## config.mk

```make
export PLATFORM = ihp-sg13g2
export DESIGN_NAME = div_rem_sequencer
export DESIGN_NICKNAME = d
export VERILOG_FILES = /design/src/rtl/div_rem_sequencer_pkg.sv /design/src/rtl/div_rem_datapath.sv /design/src/rtl/div_rem_sequencer.sv
export SDC_FILE = /design/constraint.sdc
export NUM_CORES = 1
export LEC_CHECK = 0
export ABC_CLOCK_PERIOD_IN_PS = 4150
export BUFFER_PORTS_ARGS = -buffer_cell sg13g2_buf_2
export CAP_MARGIN = 5
export CORE_MARGIN = 22
export CORE_UTILIZATION = 30
export CTS_BUF_LIST = sg13g2_buf_4
export CTS_CLUSTER_SIZE = 4
export DETAILED_ROUTE_END_ITERATION = 16
export RECOVER_POWER = 50
export SETUP_SLACK_MARGIN = 0.3
export SLEW_MARGIN = 20
export SYNTH_ARGS = -nofsm -noshare
export SYNTH_HDL_FRONTEND = slang
export SYNTH_SLANG_ARGS = --single-unit
```

## constraint.sdc

```tcl
create_clock -name clk -period 4.15 [get_ports clk]
set_clock_uncertainty 0.1 [all_clocks]
set_input_delay 1.0375 -clock clk [delete_from_list [all_inputs] [get_ports clk]]
set_output_delay 1.0375 -clock clk [all_outputs]
set_load 0.01 [all_outputs]
```

## src/rtl/div_rem_sequencer_pkg.sv

```systemverilog
// Shared constants for the M-extension divide/remainder path: ALU op codes
// and the sequencer state encoding.
package div_rem_sequencer_pkg;

  localparam logic [4:0] ALU_DIV_SLOW = 5'd20;
  localparam logic [4:0] ALU_REM_SLOW = 5'd21;
  localparam logic [4:0] ALU_DIV_FAST = 5'd22;
  localparam logic [4:0] ALU_REM_FAST = 5'd23;

  typedef enum logic [1:0] {
    S_IDLE  = 2'd0,
    S_CALC  = 2'd1,
    S_FIXUP = 2'd2,
    S_DONE  = 2'd3
  } state_t;

endpackage

```

## src/rtl/div_rem_datapath.sv

```systemverilog
// Restoring divider datapath: magnitude shift registers, trial subtractor,
// sign fixup with divide-by-zero/overflow overrides, and the one-entry cache.
module div_rem_datapath #(
  parameter int XLEN = 32
) (
  input  logic            clk,
  input  logic            rst_n,
  input  logic            load,
  input  logic            step,
  input  logic            cache_wr,
  input  logic [XLEN-1:0] in_a,
  input  logic [XLEN-1:0] in_b,
  input  logic            op_rem,
  output logic            kind_rem,
  output logic [XLEN-1:0] fix_q,
  output logic [XLEN-1:0] fix_r,
  output logic            cache_valid,
  output logic [XLEN-1:0] cache_a,
  output logic [XLEN-1:0] cache_b,
  output logic [XLEN-1:0] cache_q,
  output logic [XLEN-1:0] cache_r
);

  localparam logic signed [XLEN-1:0] MIN_NEG = {1'b1, {(XLEN-1){1'b0}}};

  logic signed [XLEN-1:0] a_q, b_q;
  logic [XLEN-1:0] mag_b, quo;
  logic [XLEN:0]   rem, rem_sh, diff;
  logic            sign_q, sign_r;

  function automatic logic [XLEN-1:0] abs_val(input logic signed [XLEN-1:0] v);
    return v[XLEN-1] ? -v : v;
  endfunction

  function automatic logic [XLEN-1:0] negate_if(input logic [XLEN-1:0] v, input logic neg);
    return neg ? -v : v;
  endfunction

  always_comb begin
    rem_sh = {rem[XLEN-1:0], quo[XLEN-1]};
    diff   = rem_sh - {1'b0, mag_b};
  end

  // Operand latch and one restoring step per CALC cycle
  always_ff @(posedge clk) begin
    if (load) begin
      a_q      <= in_a;
      b_q      <= in_b;
      mag_b    <= abs_val(in_b);
      quo      <= abs_val(in_a);
      rem      <= '0;
      sign_q   <= in_a[XLEN-1] ^ in_b[XLEN-1];
      sign_r   <= in_a[XLEN-1];
      kind_rem <= op_rem;
    end else if (step) begin
      if (!diff[XLEN]) begin
        rem <= diff;
        quo <= {quo[XLEN-2:0], 1'b1};
      end else begin
        rem <= rem_sh;
        quo <= {quo[XLEN-2:0], 1'b0};
      end
    end
  end

  always_comb begin
    fix_q = negate_if(quo, sign_q);
    fix_r = negate_if(rem[XLEN-1:0], sign_r);
    if (b_q == '0) begin
      fix_q = '1;
      fix_r = a_q;
    end else if (a_q == MIN_NEG && b_q == '1) begin
      fix_q = MIN_NEG;
      fix_r = '0;
    end
  end

  // Cache contents are meaningless until cache_valid, so only the flag resets
  always_ff @(posedge clk) begin
    if (cache_wr) begin
      cache_a <= a_q;
      cache_b <= b_q;
      cache_q <= fix_q;
      cache_r <= fix_r;
    end
  end

  always_ff @(posedge clk or negedge rst_n) begin
    if (!rst_n)        cache_valid <= 1'b0;
    else if (cache_wr) cache_valid <= 1'b1;
  end

endmodule

```

## src/rtl/div_rem_sequencer.sv

```systemverilog
// Divide/remainder sequencer: accepts DIV/REM ops from EXECUTE, stalls the
// pipeline through a 32-step divide, and serves FAST ops from the cache.
module div_rem_sequencer
  import div_rem_sequencer_pkg::*;
#(
  parameter int XLEN = 32,
  parameter int ITER = 32
) (
  input  logic            clk,
  input  logic            rst_n,
  input  logic            in_valid,
  input  logic [4:0]      in_alu_op,
  input  logic [XLEN-1:0] in_a,
  input  logic [XLEN-1:0] in_b,
  input  logic            in_flush,
  output logic            out_stall,
  output logic            out_valid,
  output logic [XLEN-1:0] out_result,
  output logic            out_busy
);

  localparam int CW = $clog2(ITER);

  state_t          state;
  logic [CW-1:0]   cnt;
  logic            is_div_op, is_fast, op_rem, accept, hit, start_slow;
  logic            load, step, cache_wr, kind_rem, cache_valid;
  logic [XLEN-1:0] fix_q, fix_r, cache_a, cache_b, cache_q, cache_r;

  always_comb begin
    is_div_op  = (in_alu_op == ALU_DIV_SLOW) || (in_alu_op == ALU_REM_SLOW) ||
                 (in_alu_op == ALU_DIV_FAST) || (in_alu_op == ALU_REM_FAST);
    is_fast    = (in_alu_op == ALU_DIV_FAST) || (in_alu_op == ALU_REM_FAST);
    op_rem     = (in_alu_op == ALU_REM_SLOW) || (in_alu_op == ALU_REM_FAST);
    // A flush in the same cycle squashes the op before it is accepted
    accept     = (state == S_IDLE) && in_valid && is_div_op && !in_flush;
    hit        = accept && is_fast && cache_valid && (in_a == cache_a) && (in_b == cache_b);
    start_slow = accept && !hit;
    load       = start_slow;
    step       = (state == S_CALC) && !in_flush;
    cache_wr   = (state == S_FIXUP) && !in_flush;
    out_stall  = start_slow || (state == S_CALC) || (state == S_FIXUP);
    out_busy   = (state != S_IDLE);
  end

  always_ff @(posedge clk or negedge rst_n) begin
    if (!rst_n) begin
      state      <= S_IDLE;
      cnt        <= '0;
      out_valid  <= 1'b0;
      out_result <= '0;
    end else begin
      out_valid <= 1'b0;
      case (state)
        S_IDLE: begin
          if (hit) begin
            out_valid  <= 1'b1;
            out_result <= op_rem ? cache_r : cache_q;
          end else if (start_slow) begin
            cnt   <= '0;
            state <= (in_b == '0) ? S_FIXUP : S_CALC;
          end
        end
        S_CALC: begin
          if (in_flush) begin
            state <= S_IDLE;
          end else begin
            cnt <= cnt + 1'b1;
            if (cnt == CW'(ITER - 1)) state <= S_FIXUP;
          end
        end
        S_FIXUP: begin
          if (in_flush) begin
            state <= S_IDLE;
          end else begin
            out_valid  <= 1'b1;
            out_result <= kind_rem ? fix_r : fix_q;
            state      <= S_DONE;
          end
        end
        S_DONE:  state <= S_IDLE;
        default: state <= S_IDLE;
      endcase
    end
  end

  div_rem_datapath #(.XLEN(XLEN)) u_datapath (
    .clk         (clk),
    .rst_n       (rst_n),
    .load        (load),
    .step        (step),
    .cache_wr    (cache_wr),
    .in_a        (in_a),
    .in_b        (in_b),
    .op_rem      (op_rem),
    .kind_rem    (kind_rem),
    .fix_q       (fix_q),
    .fix_r       (fix_r),
    .cache_valid (cache_valid),
    .cache_a     (cache_a),
    .cache_b     (cache_b),
    .cache_q     (cache_q),
    .cache_r     (cache_r)
  );

endmodule

```

==> reports/summary.txt, run 1 <==
outcome: finished, violations left
failing checks: fanout limit
Ports: 108
max_slew headroom: 76.05%
diode count: 0
largest net degree at the start of global routing: 17
Tmin final: 3.784 ns
fraction of layout cells with a size suffix above 1: 7.175%
Residual DRC: 0
1st-iter DRT viols: 1,032
Routed Antenna Nets: 0
worst-path cell chain: buf_2 > inv_1 > and3_1 > nand4_1 > buf_1 > nor4_1 > nand4_1 > nor4_1 > buf_1 > nor2_1 > inv_2 > nand3_1 > buf_2
Place WS: 0.2462 ns
Final Hold Viols: 0
CTS tree: built
# port buffers: 107
Synth Cell Area: 36,480 sq um
post-synthesis sequential area ratio: 44.32%
Global Route Usage Sum: 7.332%
final setup margin: 0.3656 ns
fin cells: 2,690
DRT Pass-1 Iters: 4
WL/cell: 32.39 um
Worst IR Drop VDD: 5.213 mV
fin crit share: 91.19%
max-slew violations: 0
worst-margin pin slew: 0.6005 ns
initial antenna violation count: 0
GRT Residual Overflow: 0
Crit. Startpoint: in_alu_op[3]
post-layout util: 33.07%
max-fanout violation count: 1
DP Wirelength: 70.41 mm
Max FO, Critical Path: 3
synth warn: 1
Root Buffer: buf_4
Power Dens Cells: 259.1 nW/um^2
first-pass GRT wire length: 127.4 mm
CTS Sinks: 330
RSZ-0062 raised after global routing: no
Worst EP arrival: 2.65 ns
Seq cells post-synth: 330
Metal4 WL: 3.563 mm
die area: 154,200 sq um
vias post-DR: 16,470
CP bufs+invs: 6
area occupied by registers: 16,170 sq um
final WL: 87.13 mm
Post-CTS Hold Fix Bufs: 0
Die Ht: 392.7 um
Via density: 6.123
well-tap cell count: 0
Mapped Cells: 2,312
# rows: 92
dpl cells: 2,573
slowest stage cell, crit path: nor4_1
Initial Utilization: 30.10%
max-cap viol count: 0
H-tree lvl count: 4
count of final setup violators: 0
sum of negative setup slack: 0 ns
CTS Buf Count: 100
Metal2 WL: 41.61 mm
min-delay src: out_result[8]
area grow syn2layout: 9.868%
Clock Latency Late Sink: 0.52 ns
f_max: 264.2 MHz
vias in the first global route: 16,960
critical path data required time: 3.01 ns
Clk pin slew, worst setup/hold paths: 0.04 ns
CP delay by family, top: simple AND/OR/NAND/NOR gates
mean area per synthesized cell: 15.78 sq um
Layout fillers: 7,957
Min-Delay Path Class: reg2reg
Lkg Pwr: 5218 nW
wire length on Metal3: 41.94 mm
core box area: 121,200 sq um
Clock Path Buffers: 3
r2r startpoint: u_datapath.mag_b[0]
Final Wtd Congestion: 0.5050
CP Launch Type: primary input
area of the multi-input gates: 17,510 sq um
Final Total Pwr: 10.38 mW
nets: 2,750
die outline width: 392.7 um
CP max stage delay: 0.21 ns
Unique masters post-synth: 31
Crit. End Element: output pin
worst setup path category: in2out
-- kinds of logic after synthesis --
family / Yosys count / synth area share [%]
flip-flops: 330 / 44.32
XOR/XNOR: 224 / 8.914
AO/OA/AOI/OAI: 484 / 12.96
AND/OR/NAND/NOR: 687 / 16.61
buffers and inverters: 394 / 7.630
multiplexers: 192 / 9.550
other: 1 / 0.01990
-- synthesized netlist by cell type (all sizes together) --
master | number | share of area, %
nand3b | 6 | 0.21
or2 | 32 | 0.80
buf | 305 | 6.3
inv | 89 | 1.3
mux2 | 192 | 9.6
and3 | 4 | 0.14
o21ai | 228 | 5.7
nor4 | 44 | 1.5
nand4 | 62 | 1.9
and4 | 2 | 0.080
tiehi | 1 | 0.020
nand2 | 208 | 4.1
xor2 | 76 | 3.0
a22oi | 56 | 1.7
nor2b | 38 | 0.95
a21o | 29 | 1.0
a221oi | 24 | 0.96
dfrbpq | 330 | 44
nand3 | 21 | 0.52
a21oi | 147 | 3.7
nor3 | 49 | 1.2
nor2 | 119 | 2.4
or4 | 11 | 0.44
nand2b | 52 | 1.3
xnor2 | 148 | 5.9
and2 | 24 | 0.60
or3 | 15 | 0.52
-- sequential cells by signal, summed over array words and instances, names as in the netlist, 31 cells and up --
register            flops
out_result             32
u_datapath.cache_q     32
u_datapath.cache_b     32
u_datapath.rem         32
u_datapath.b_q         31
u_datapath.quo         32
u_datapath.a_q         31
u_datapath.cache_a     32
u_datapath.mag_b       32
u_datapath.cache_r     32
-- repair_timing --
item | 4_1_cts | 5_1_grt
setup buffers | 0 | 2
resized for setup | 1 | 3
cloned | 0 | 0
setup endpoints to repair | 1 | 1
pin swaps | 0 | 1
-- worst paths after layout --
| path | slack (ns) | cells after the start | to |
|---|---|---|---|
| hold / removal | 0.18 | 2 | out_result[8] |
| min in group asynchronous | 0.78 | 1 | out_result[30] |
| max in group asynchronous | 2.37 | 4 | state[0] |
| hold reg to reg | 0.18 | 2 | out_result[8] |
| setup / recovery | 0.37 | 13 | out_stall |
| setup reg to reg | 0.89 | 15 | u_datapath.rem[11] |
-- final cells by class --
| class | instances | share of cell area (%) |
|---|---|---|
| Multi-Input combinational cell | 1587 | 43.69 |
| Sequential cell | 330 | 40.34 |
| Timing Repair Buffer | 280 | 5.405 |
| Tie cell | 289 | 5.233 |
| Clock buffer | 113 | 4.093 |
| Inverter | 89 | 1.213 |
| Clock inverter | 2 | 0.02716 |
-- cell usage in the layout (no fill, tap or decap), types with 29 or more instances in the layout --
master	n
dfrbpq_1	330
tiehi	289
o21ai_1	228
nand2_1	208
buf_1	206
mux2_1	192
xnor2_1	148
a21oi_1	147
nor2_1	119
buf_4	113
inv_1	90
xor2_1	76
buf_2	74
nand4_1	62
a22oi_1	56
nand2b_1	52
nor3_1	49
nor4_1	39
nor2b_1	38
or2_1	32
a21o_1	29
-- worst reg2reg max path: stages, from the launching register on --
cell and delay, ns:
dfrbpq_1 0.30, nand3b_1 0.18, and3_1 0.13, a22oi_1 0.17, nand2_1 0.19, a21o_1 0.20, nor4_2 0.27, nor4_1 0.11
nor4_1 0.26, a221oi_1 0.11, o21ai_1 0.29, buf_2 0.20, buf_1 0.18, nand4_1 0.15, xor2_1 0.13, o21ai_1 0.14
-- where the power goes --
group | internal (mW) | switching, mW
Combinational | 1.19 | 1.67
Clock | 0.990 | 0.861
Sequential | 5.08 | 0.580
Total | 7.27 | 3.11
-- routing by layer --
metal | part of all wire, % | vias to the layer above | GRT usage, %
Metal1 | - | 8525 | -
Metal2 | 48 | 7519 | 16.67
Metal3 | 48 | 422 | 12.82
Metal4 | 4.1 | 4 | 0.2018
Metal5 | 0.023 | - | 0
-- metrics by stage --
step	instance area, sq um	hold WS [ns]
after floorplan	38570	0.1604
after global placement	38490	0.1718
after detailed placement	38490	0.1755
after CTS	40150	0.1863
after global routing	40080	0.1959
final	40080	0.1816
Power figures use the tool's default switching activity.
==> run 2, diff against run 1 <==
CORE_MARGIN = 20   (was 22)
RECOVER_POWER = 25   (was 50)
==> run 2 against run 1 <==
The flow still finishes with violations (fanout limit). Hold slack improved by 0.0019 ns. Clock-buffer cell count stayed put. Combinational power is essentially flat. Fmax increased by 1.9%. Critical path type unchanged. Critical endpoint unchanged. Largest cell class unchanged. Highest routed layer unchanged.
==> reports/summary.txt, run 2 (synthesis results as in run 1) <==
post-layout util: 33.50% (was 33.07%)
RSZ-0062 raised after global routing: no (unchanged)
Tmin final: 3.712 ns (was 3.784 ns)
fin cells: 2,690 (unchanged)
DP Wirelength: 69.98 mm (was 70.41 mm)
max-cap viol count: 0 (unchanged)
H-tree lvl count: 4 (unchanged)
# port buffers: 107 (unchanged)
final WL: 86.15 mm (was 87.13 mm)
CTS tree: built (unchanged)
Crit. End Element: output pin (unchanged)
failing checks: fanout limit (unchanged)
Via density: 6.134 (was 6.123)
f_max: 269.4 MHz (was 264.2 MHz)
largest net degree at the start of global routing: 17 (unchanged)
sum of negative setup slack: 0 ns (unchanged)
Root Buffer: buf_4 (unchanged)
worst setup path category: in2out (unchanged)
Layout fillers: 7,857 (was 7,957)
Worst IR Drop VDD: 4.421 mV (was 5.213 mV)
Max FO, Critical Path: 3 (unchanged)
most frequent cells in the layout: dfrbpq_1, tiehi, o21ai_1 (unchanged)
CTS Buf Count: 100 (unchanged)
Min Hold Slack: 0.1835 ns (was 0.1816 ns)
area of the multi-input gates: 17,550 sq um (was 17,510 sq um)
DP Area: 38,480 sq um (was 38,490 sq um)
most common cell after layout, fill and taps aside: dfrbpq_1 (unchanged)
area occupied by registers: 16,170 sq um (unchanged)
Initial Utilization: 30.43% (was 30.10%)
Global Route Usage Sum: 7.410% (was 7.332%)
# rows: 91 (was 92)
vias in the first global route: 16,580 (was 16,960)
GRT Residual Overflow: 0 (unchanged)
WL/cell: 32.03 um (was 32.39 um)
Final Wtd Congestion: 0.5064 (was 0.5050)
area grow syn2layout: 10.09% (was 9.868%)
die outline width: 388.7 um (was 392.7 um)
final instance area: 40,160 sq um (was 40,080 sq um)
Clock Latency Late Sink: 0.52 ns (about the same)
1st-iter DRT viols: 997 (was 1,032)
Residual DRC: 0 (unchanged)
critical path data required time: 3.01 ns (about the same)
Power Dens Cells: 258.5 nW/um^2 (was 259.1 nW/um^2)
max_slew headroom: 71.25% (was 76.05%)
DRT Pass-1 Iters: 5 (was 4)
nets: 2,751 (was 2,750)
Final Hold Viols: 0 (unchanged)
Clock Path Buffers: 3 (unchanged)
core box area: 119,900 sq um (was 121,200 sq um)
diode count: 0 (unchanged)
dpl cells: 2,573 (unchanged)
fraction of layout cells with a size suffix above 1: 8.216% (was 7.175%)
max-fanout violation count: 1 (unchanged)
CTS Sinks: 330 (unchanged)
Post-CTS Hold Fix Bufs: 0 (unchanged)
count of final setup violators: 0 (unchanged)
Routed Antenna Nets: 0 (unchanged)
Min-Delay Path Class: reg2reg (unchanged)
first-pass GRT wire length: 125.2 mm (was 127.4 mm)
Clk pin slew, worst setup/hold paths: 0.04 ns (about the same)
well-tap cell count: 0 (unchanged)
worst-margin pin slew: 0.7209 ns (was 0.6005 ns)
vias post-DR: 16,500 (was 16,470)
die area: 151,100 sq um (was 154,200 sq um)
CP Launch Type: primary input (unchanged)
initial antenna violation count: 1 (was 0)
outcome: finished, violations left (unchanged)
Worst EP arrival: 2.57 ns (was 2.65 ns)
max-slew violations: 0 (unchanged)
Ports: 108 (unchanged)
Die Ht: 388.7 um (was 392.7 um)
fin crit share: 89.45% (was 91.19%)
Lkg Pwr: 5135 nW (was 5218 nW)
run 2: layout make-up:
cell class	instances	area share, %
clock inverters	1	0.01807
clock buffers	113	4.084
flip-flops and latches	330	40.26
multi-input cells	1587	43.69
inverters	89	1.211
repair buffers	281	5.512
tie cells	289	5.223
run 2: metal layers:
metal	up-vias	global-route usage (%)	wire [um]
Metal1	8511	-	-
Metal2	7533	16.64	40530
Metal3	446	13.06	41820
Metal4	10	0.2528	3700
Metal5	-	0	101
run 2: final timing paths:
| check | start | to | slack (ns) | cells past startpoint |
|---|---|---|---|---|
| max | in_alu_op[3] | out_stall | 0.44 | 12 |
| min | out_result[4] | out_result[4] | 0.18 | 2 |
| max reg2reg | u_datapath.mag_b[0] | u_datapath.rem[30] | 0.90 | 14 |
| min reg2reg | out_result[4] | out_result[4] | 0.18 | 2 |
| max in group asynchronous | rst_n | u_datapath.cache_valid | 2.55 | 3 |
| min in group asynchronous | rst_n | out_result[22] | 0.79 | 1 |
run 2: metrics by stage:
step	total power [mW]	worst slack, ns
after floorplan	7.703	0.5880
after global placement	8.500	0.08636
after detailed placement	8.543	0.1261
after CTS	10.38	0.3182
after global routing	10.93	0.3114
final	10.38	0.4380
run 2: power by group:
| part | total, mW | internal [mW] | switching [mW] |
|---|---|---|---|
| registers | 5.66 | 5.08 | 0.576 |
| logic | 2.86 | 1.20 | 1.66 |
| clock network | 1.87 | 0.990 | 0.872 |
run 2: timing repair:
item,in CTS,in global routing
pin swaps,2,3
gates resized for setup,3,3
setup buffers,1,2
endpoints found under the setup margin,1,1
run 2: critical path, stage by stage:
cell and delay, ns:
buf_2 0.06, inv_1 0.03, and3_2 0.18, nand4_1 0.17, buf_2 0.16, nor4_2 0.16
nand4_1 0.16, nor4_2 0.21, nor2_2 0.13, inv_2 0.08, nand3_1 0.08, buf_2 0.12
==> run 3, diff against run 2 <==
ABC_CLOCK_PERIOD_IN_PS = 4400   (was 4150)
CELL_PAD_IN_SITES_DETAIL_PLACEMENT = 0   (was default)
CELL_PAD_IN_SITES_GLOBAL_PLACEMENT = 1   (was default)
PLACE_DENSITY_LB_ADDON = 0.1   (was default)
clock period = 4.4 ns   (was 4.15 ns; I/O delays follow)
==> run 3 against run 2 <==
The run still ends with fanout limit unresolved. Clock power decreased by 3%. Non-clock buffer count increased by 3. First-iteration DRC count decreased by 23%. Wire length increased by 16%. Sequential share of layout area decreased by 0.082 points. Global-route usage increased by 1.2 points. Power decreased by 3.4%. Cell count increased by 0.26%. Die area unchanged. Setup slack improved by 0.030 ns. Critical path type unchanged. Largest power group unchanged. Highest routed layer unchanged.
==> reports/summary.txt, run 3 (synthesis results as in run 1) <==
Metal4 WL: 2.112 mm (was 3.700 mm)
die area: 151,100 sq um (unchanged)
fin crit share: 89.37%
final WL: 99.81 mm (was 86.15 mm)
Max FO, Critical Path: 3 (unchanged)
WL/cell: 37.01 um (was 32.03 um)
first-pass GRT wire length: 141.2 mm (was 125.2 mm)
Most Crowded Layer GR: Metal2 (unchanged)
Clock Path Buffers: 3 (unchanged)
fin cells: 2,697 (was 2,690)
max-fanout violation count: 1 (unchanged)
max-slew violations: 0 (unchanged)
CP Launch Type: primary input (unchanged)
Worst IR Drop VDD: 4.830 mV (was 4.421 mV)
failing checks: fanout limit (unchanged)
die outline width: 388.7 um (unchanged)
Crit. End Element: output pin (unchanged)
most frequent cells in the layout: dfrbpq_1, tiehi, o21ai_1 (unchanged)
Final Hold Viols: 0 (unchanged)
CTS tree: built (unchanged)
DP Wirelength: 81.10 mm (was 69.98 mm)
Root Buffer: buf_4 (unchanged)
core box area: 119,900 sq um (unchanged)
# port buffers: 107 (unchanged)
fraction of layout cells with a size suffix above 1: 8.565% (was 8.216%)
area grow syn2layout: 10.31% (was 10.09%)
wire length on Metal3: 48.53 mm (was 41.82 mm)
vias in the first global route: 17,210 (was 16,580)
max-cap viol count: 0 (unchanged)
GR Metal4 Demand/Resource: 0.05001% (was 0.2528%)
nets: 2,755 (was 2,751)
worst setup path category: in2out (unchanged)
Ports: 108 (unchanged)
outcome: finished, violations left (unchanged)
Place WS: 0.1496 ns (was 0.1261 ns)
Metal2 WL: 49.15 mm (was 40.53 mm)
Post-CTS Hold Fix Bufs: 0 (unchanged)
GRT Residual Overflow: 0 (unchanged)
Die Ht: 388.7 um (unchanged)
initial antenna violation count: 1 (unchanged)
worst-margin pin slew: 0.6065 ns (was 0.7209 ns)
critical path data required time: 3.20 ns (was 3.01 ns)
CTS Sinks: 330 (unchanged)
Tmin final: 3.932 ns
DRT Pass-1 Iters: 5 (unchanged)
largest net degree at the start of global routing: 17 (unchanged)
final setup margin: 0.4679 ns (was 0.4380 ns)
Via density: 6.165 (was 6.134)
max_slew headroom: 75.81% (was 71.25%)
Power Dens Cells: 249.3 nW/um^2 (was 258.5 nW/um^2)
well-tap cell count: 0 (unchanged)
Initial Utilization: 30.43% (unchanged)
Global Route Usage Sum: 8.577% (was 7.410%)
sum of negative setup slack: 0 ns (unchanged)
Routed Antenna Nets: 0 (unchanged)
Metal2 global-route usage: 19.43% (was 16.64%)
1st-iter DRT viols: 767 (was 997)
Clock Latency Late Sink: 0.53 ns (was 0.52 ns)
count of final setup violators: 0 (unchanged)
f_max: 254.3 MHz
Lkg Pwr: 5111 nW (was 5135 nW)
vias post-DR: 16,630 (was 16,500)
CTS Buf Count: 101 (was 100)
# rows: 91 (unchanged)
Min Hold Slack: 0.1795 ns (was 0.1835 ns)
post-layout util: 33.57% (was 33.50%)
Final Wtd Congestion: 0.4851 (was 0.5064)
diode count: 0 (unchanged)
RSZ-0062 raised after global routing: no (unchanged)
H-tree lvl count: 4 (unchanged)
Residual DRC: 0 (unchanged)
most common cell after layout, fill and taps aside: dfrbpq_1 (unchanged)
Worst EP arrival: 2.73 ns (was 2.57 ns)
Metal3 Track Usage GR: 15.18% (was 13.06%)
Min-Delay Path Class: reg2reg (unchanged)
dpl cells: 2,577 (was 2,573)
Layout fillers: 7,960 (was 7,857)
Clk pin slew, worst setup/hold paths: 0.04 ns (about the same)
## run 3: routing by layer
metal | part of all wire (%) | vias to the layer above
Metal1 | - | 8531
Metal3 | 49 | 289
Metal5 | 0.021 | -
Metal2 | 49 | 7804
Metal4 | 2.1 | 4
## run 3: worst paths after layout
| kind | slack, ns | end | cells after the start | startpoint |
|---|---|---|---|---|
| setup / recovery | 0.47 | out_stall | 12 | in_alu_op[3] |
| hold / removal | 0.18 | out_result[3] | 2 | out_result[3] |
| setup reg to reg | 1.05 | u_datapath.rem[0] | 16 | u_datapath.mag_b[0] |
| hold reg to reg | 0.18 | out_result[3] | 2 | out_result[3] |
| max in group asynchronous | 2.58 | out_result[6] | 4 | rst_n |
| min in group asynchronous | 0.90 | out_result[22] | 1 | rst_n |
## run 3: power breakdown
part | switching, mW | total (mW) | internal, mW
clock network | 0.876 | 1.82 | 0.937
registers | 0.594 | 5.39 | 4.79
logic | 1.69 | 2.83 | 1.14
total | 3.16 | 10.0 | 6.87
## run 3: repair_timing
action                                  in CTS  in global routing
setup buffers                                0                  2
endpoints found under the setup margin       1                  1
hold endpoints to repair                     0                  0
pin swaps                                    0                  6
gates resized for setup                      1                  5
## run 3: area by class of cell
class                   instances  area [sq um]  area share (%)
inverters                      89         486.3           1.208
clock inverters                 5         29.03         0.07214
repair buffers                284          2273           5.650
tie cells                     289          2097           5.212
flip-flops and latches        330         16170           40.17
clock buffers                 113          1640           4.076
multi-input cells            1587         17550           43.61
## run 3: per-stage QoR
stage               power [mW]  area (sq um)
CTS                      10.10         40220
detailed placement       8.290         38540
global route             10.64         40240
finish                   10.03         40240
global placement         8.274         38540
floorplan                7.266         38570
## run 3: worst max-delay path: stages
cell and delay (ns):
buf_2 0.06, inv_1 0.03, and3_2 0.17, nand4_1 0.17, buf_2 0.15, nor4_2 0.14
nand4_1 0.16, nor4_2 0.27, nor2_2 0.09, inv_2 0.05, nand3_1 0.19, buf_2 0.15
